<file path="config.mk">
export PLATFORM = ihp-sg13g2
export DESIGN_NAME = fifo_wr_arbiter
export DESIGN_NICKNAME = d
export VERILOG_FILES = /design/src/rtl/fifo_wr_arbiter.sv
export SDC_FILE = /design/constraint.sdc
export NUM_CORES = 1
export LEC_CHECK = 0
export ABC_AREA = 1
export CAP_MARGIN = 15
export CORE_MARGIN = 20
export CORE_UTILIZATION = 35
export DETAILED_ROUTE_END_ITERATION = 6
export DONT_BUFFER_PORTS = 1
export PLACE_DENSITY_LB_ADDON = 0.12
export SYNTH_ARGS = -nofsm -noshare
export SYNTH_HDL_FRONTEND = slang
export SYNTH_SLANG_ARGS = --single-unit
</file>
<file path="constraint.sdc">
create_clock -name clk -period 1.1 [get_ports clk]
set_input_delay 0.055 -clock clk [delete_from_list [all_inputs] [get_ports clk]]
set_output_delay 0.055 -clock clk [all_outputs]
set_load 0.05 [all_outputs]
</file>
<file path="src/rtl/fifo_wr_arbiter.sv">
// fifo_wr_arbiter
// Round-robin arbiter that shares one FIFO write port among NUM_REQ
// valid/ready producers. A grant lasts at most MAX_BURST transfers and is
// always followed by one IDLE arbitration cycle. Back-pressure comes from the
// downstream FIFO full flag, which is registered in the FIFO, so a write can
// never coincide with the cycle the FIFO becomes full.
module fifo_wr_arbiter #(
    parameter int NUM_REQ    = 4,
    parameter int DATA_WIDTH = 8,
    parameter int MAX_BURST  = 4,
    localparam int ID_W      = $clog2(NUM_REQ),
    localparam int CNT_W     = $clog2(MAX_BURST + 1)
) (
    input  logic                          clk,
    input  logic                          rst_n,
    input  logic [NUM_REQ-1:0]            req_valid_i,
    input  logic [NUM_REQ*DATA_WIDTH-1:0] req_data_i,
    output logic [NUM_REQ-1:0]            req_ready_o,
    input  logic                          fifo_full_i,
    output logic                          fifo_wr_en_o,
    output logic [DATA_WIDTH-1:0]         fifo_wr_data_o,
    output logic                          grant_valid_o,
    output logic [ID_W-1:0]               grant_id_o
);

    typedef enum logic [0:0] {
        ST_IDLE  = 1'b0,
        ST_GRANT = 1'b1
    } state_e;

    // After reset the last owner is the highest index, so producer 0 wins first.
    localparam logic [ID_W-1:0]  LAST_RST = ID_W'(NUM_REQ - 1);
    localparam logic [CNT_W-1:0] CNT_LAST = CNT_W'(MAX_BURST - 1);

    state_e           state_q;
    logic [ID_W-1:0]  owner_q;
    logic [ID_W-1:0]  last_q;
    logic [CNT_W-1:0] burst_cnt_q;
    logic             grant_valid_q;

    logic                  in_grant_s;
    logic                  owner_valid_s;
    logic [DATA_WIDTH-1:0] owner_data_s;
    logic                  xfer_s;
    logic                  burst_last_s;
    logic                  pick_found_s;
    logic [ID_W-1:0]       pick_idx_s;

    // Index reached by stepping 'step' places past 'base', wrapping at NUM_REQ.
    // base < NUM_REQ and step <= NUM_REQ, so a single subtraction suffices.
    function automatic logic [ID_W-1:0] rr_index(input logic [ID_W-1:0] base,
                                                 input int              step);
        int sum;
        sum = int'(base) + step;
        sum = (sum >= NUM_REQ) ? (sum - NUM_REQ) : sum;
        return ID_W'(sum);
    endfunction

    assign in_grant_s   = (state_q == ST_GRANT);
    assign burst_last_s = (burst_cnt_q == CNT_LAST);

    // Round-robin search: first valid producer after the last released owner.
    always_comb begin
        logic [ID_W-1:0] cand_v;
        logic            hit_v;
        pick_found_s = 1'b0;
        pick_idx_s   = {ID_W{1'b0}};
        cand_v       = {ID_W{1'b0}};
        hit_v        = 1'b0;
        for (int i = 1; i <= NUM_REQ; i++) begin
            cand_v       = rr_index(last_q, i);
            hit_v        = !pick_found_s && req_valid_i[cand_v];
            pick_idx_s   = hit_v ? cand_v : pick_idx_s;
            pick_found_s = pick_found_s | hit_v;
        end
    end

    // Select the owner's valid bit and data word with an AND-OR mux.
    always_comb begin
        owner_valid_s = 1'b0;
        owner_data_s  = {DATA_WIDTH{1'b0}};
        for (int i = 0; i < NUM_REQ; i++) begin
            owner_valid_s = owner_valid_s | (req_valid_i[i] & (owner_q == ID_W'(i)));
            owner_data_s  = owner_data_s
                          | (req_data_i[i*DATA_WIDTH +: DATA_WIDTH]
                             & {DATA_WIDTH{owner_q == ID_W'(i)}});
        end
    end

    // A transfer needs the owner's word and room in the FIFO.
    assign xfer_s = in_grant_s & owner_valid_s & ~fifo_full_i;

    // Ready goes only to the owner and never depends on req_valid_i.
    always_comb begin
        req_ready_o = {NUM_REQ{1'b0}};
        for (int i = 0; i < NUM_REQ; i++) begin
            req_ready_o[i] = in_grant_s & (owner_q == ID_W'(i)) & ~fifo_full_i;
        end
    end

    // FIFO write port: data is forced to zero whenever no write is issued.
    always_comb begin
        fifo_wr_en_o = xfer_s;
        if (xfer_s) begin
            fifo_wr_data_o = owner_data_s;
        end else begin
            fifo_wr_data_o = {DATA_WIDTH{1'b0}};
        end
    end

    // Arbitration FSM: IDLE picks an owner, GRANT runs the bounded burst.
    always_ff @(posedge clk or negedge rst_n) begin
        if (!rst_n) begin
            state_q       <= ST_IDLE;
            owner_q       <= {ID_W{1'b0}};
            last_q        <= LAST_RST;
            burst_cnt_q   <= {CNT_W{1'b0}};
            grant_valid_q <= 1'b0;
        end else begin
            case (state_q)
                ST_IDLE: begin
                    if (pick_found_s) begin
                        owner_q       <= pick_idx_s;
                        burst_cnt_q   <= {CNT_W{1'b0}};
                        state_q       <= ST_GRANT;
                        grant_valid_q <= 1'b1;
                    end else begin
                        state_q       <= ST_IDLE;
                        grant_valid_q <= 1'b0;
                    end
                end
                ST_GRANT: begin
                    if (!owner_valid_s) begin
                        // Owner withdrew: release without a transfer.
                        last_q        <= owner_q;
                        burst_cnt_q   <= {CNT_W{1'b0}};
                        state_q       <= ST_IDLE;
                        grant_valid_q <= 1'b0;
                    end else if (xfer_s) begin
                        if (burst_last_s) begin
                            last_q        <= owner_q;
                            burst_cnt_q   <= {CNT_W{1'b0}};
                            state_q       <= ST_IDLE;
                            grant_valid_q <= 1'b0;
                        end else begin
                            burst_cnt_q   <= burst_cnt_q + CNT_W'(1);
                            state_q       <= ST_GRANT;
                            grant_valid_q <= 1'b1;
                        end
                    end else begin
                        // FIFO full with the owner still valid: hold everything.
                        state_q       <= ST_GRANT;
                        grant_valid_q <= 1'b1;
                    end
                end
                default: begin
                    state_q       <= ST_IDLE;
                    grant_valid_q <= 1'b0;
                end
            endcase
        end
    end

    assign grant_valid_o = grant_valid_q;
    assign grant_id_o    = owner_q;

endmodule

</file>
==> flow_summary.toml <==
[status]
status = "finished with violations"
violations = "negative setup slack"

[final_layout]
area_growth_syn_to_layout_pct = 40.1
drive_gt1_frac = 0.320
diodes = 0
nNetsFinal = 219
stdcell_count = 178
fillers = 252
final_core_util = 0.529

[global_routing]
grt_pass1_vias = 1046
grt_max_degree = 9
grt_pass1_wl_um = 6800
track_usage = 0.0570
grt-ovfl-total = 0
antenna_found_initial = 0

[sta]
worstMarginPinSlew_ns = 0.230
fin_hold_ws_ns = 0.189
final_hold_viol_count = 0
skew_ns = 0.00284
rsz0062_at_grt = "true"
finalCriticalPeriod_ns = 1.13
finalSetupViolCount = 8
maxSlewHeadroom = 0.908
min_period_over_period = 1.03
fmax_ghz = 0.884
slew_violations = 0
finalWorstSetupSlack_ns = -0.0317
drv_fanout = 0

[placement]
place_congestion = 0.621
dp_cells = 164
hpwl_um = 3670
port_buffers = 0

[power]
p_total_w = 0.00262
leakage_nw = 127
irDropWorstVdd_v = 0.0120
p_per_area_mw_per_mm2 = 1270

[synthesis]
ys_seq_area_frac = 0.265
yosys.cell_types.count = 18
synth_comb_area_leader = "simple AND/OR/NAND/NOR gates"
synth_area_sq_mm = 0.00148
netlist_instances = 135
syn-num-nets = 174
synth_top_area_frac = 0.265
synth_xor_area_frac = 0.0295
synth_common_cells = "40 x nand2_1, 18 x a22oi_1, 14 x nor2_1"
synth_area_per_cell_sq_um = 11.0
synth_warnings = 1
yosys.area.top_type = "dfrbpq_1"
synth.most_common_cell = "nand2_1"
ys_top_cells_by_area = "dfrbpq_1 27%, nand2_1 20%, a22oi_1 13%, a21oi_1 7.4%, nor2_1 6.9%"
muxShareOfSynthArea = 0
synth-simple-area-share = 0.392
synth_ff_type = "dfrbpq_1"
synth_compound_area_frac = 0.224
ys_ff_latch = 8

[route]
num_vias = 1061
drt_iter0_drc = 67
wl_um = 4480
viasPerCell = 5.96
dr.pass1.iters = 4
antenna_left = 0
detail_route.wl_per_cell_um = 25.2
drc = 0

[worst_hold_path]
hold_path_startpoint = "fifo_full_i"
hp-class = "primary input to flip-flop"

[clock_tree]
cts_buffers = 3
clk_latency_ns = 0.15
cts-root-buf = "buf_2"
htreeDepth = 1
clkTransAtPathRegs_ns = 0.05
cts_buffer_depth = 2
cts_tree = "built"
cts_sinks = 8

[die]
die_h_um = 105
die_area_sq_mm = 0.0110
start_util = 0.377
io_pins = 55
die_w_um = 105
tap_cells = 0
fp.coreArea_sq_mm = 0.00392
rows = 16

[setup_path]
worst_setup_path_start_kind = "flip-flop"
worstSetupEndpointType = "primary output"
arrival_ns = 1.08
r2r-start = "last_q[0]$_DFFE_PN1P_"
startpoint = "grant_id_o[1]$_DFFE_PN0P_"
path_max_fanout = 8
crit_required_ns = 1.04
path_class = "flip-flop to primary output"

[run]
maxCapViolCount = 0
path summary, 6_finish.rpt:
path,cells past startpoint,slack [ns],to
worst min register to register,2,0.28,burst_cnt_q[2]$_DFFE_PN0P_
worst max register to register,10,0.06,grant_id_o[1]$_DFFE_PN0P_
min in group asynchronous,1,0.40,burst_cnt_q[2]$_DFFE_PN0P_
worst min-delay path,5,0.19,last_q[1]$_DFFE_PN1P_
max in group asynchronous,1,0.56,grant_id_o[1]$_DFFE_PN0P_
worst max-delay path,9,-0.03,fifo_wr_data_o[4]
worst max-delay path, stage by stage, from the launching register on:
cell and delay [ns]:
dfrbpq_2 0.25, inv_4 0.04, nor2_2 0.06, a22oi_1 0.09, nand2_2 0.06, nand2_2 0.05, nor2_2 0.10, inv_4 0.08
a21oi_2 0.09, buf_8 0.11
cell families (layout without fill, tap and decap cells):
kind of cell,after synthesis,in the layout
flip-flops,8,8
AO/OA/AOI/OAI,33,33
buffers and inverters,18,61
AND/OR/NAND/NOR,73,73
XOR/XNOR,3,3
final cells by class:
cell class | count | area, sq um | share of cell area
clock buffers | 3 | 27.2 | 0.0131
flip-flops and latches | 8 | 397 | 0.192
multi-input cells | 109 | 1050 | 0.507
inverters | 17 | 109 | 0.0525
repair buffers | 41 | 488 | 0.236
per-layer routing:
layer	GRT usage	wire length (um)	part of all wire	vias to the layer above
Metal1	-	-	-	539
Metal2	0.149	2320	0.52	485
Metal3	0.0874	2030	0.45	37
Metal4	0	131	0.029	0
Metal5	0	0	0	-
state kept, by name, summed over array words and instances (netlist names):
register / count
burst_cnt_q: 3
grant_id_o: 2
in_grant_s: 1
last_q: 2
power breakdown:
part,total [W],internal [W],switching (W)
registers,0.000678,0.000570,0.000109
logic,0.00183,0.000703,0.00112
clock network,0.000118,0.0000540,0.0000641
total,0.00262,0.00133,0.00130
cell usage in the layout (no fill, tap or decap), drive strengths merged:
cell and count:
buf 42, nand3 5, inv 17, xnor2 2, dlygate4sd3 2, dfrbpq 8
nand2 43, xor2 1, and2 3, o21ai 3, nor2 19, nor2b 2
nand2b 1, a22oi 18, a21oi 12
repair_timing:
item | 4_1_cts | 5_1_grt
endpoints found under the hold margin | 6 | 0
hold buffers | 2 | 0
gates resized for setup | 3 | 18
setup buffers | 9 | 4
cloned | 0 | 0
pin swaps | 4 | 7
endpoints found under the setup margin | 9 | 19
metrics by stage:
step	TNS, ns	setup slack [ns]	area [sq um]
6_report	-0.164	-0.0317	2070
5_1_grt	-1.15	-0.132	2070
4_1_cts	-0.182	-0.0272	2020
3_5_place_dp	0	0.0581	1880
3_3_place_gp	0	0.0662	1880
2_1_floorplan	-1.76	-0.209	1530
(Power assumes the default switching activity.)
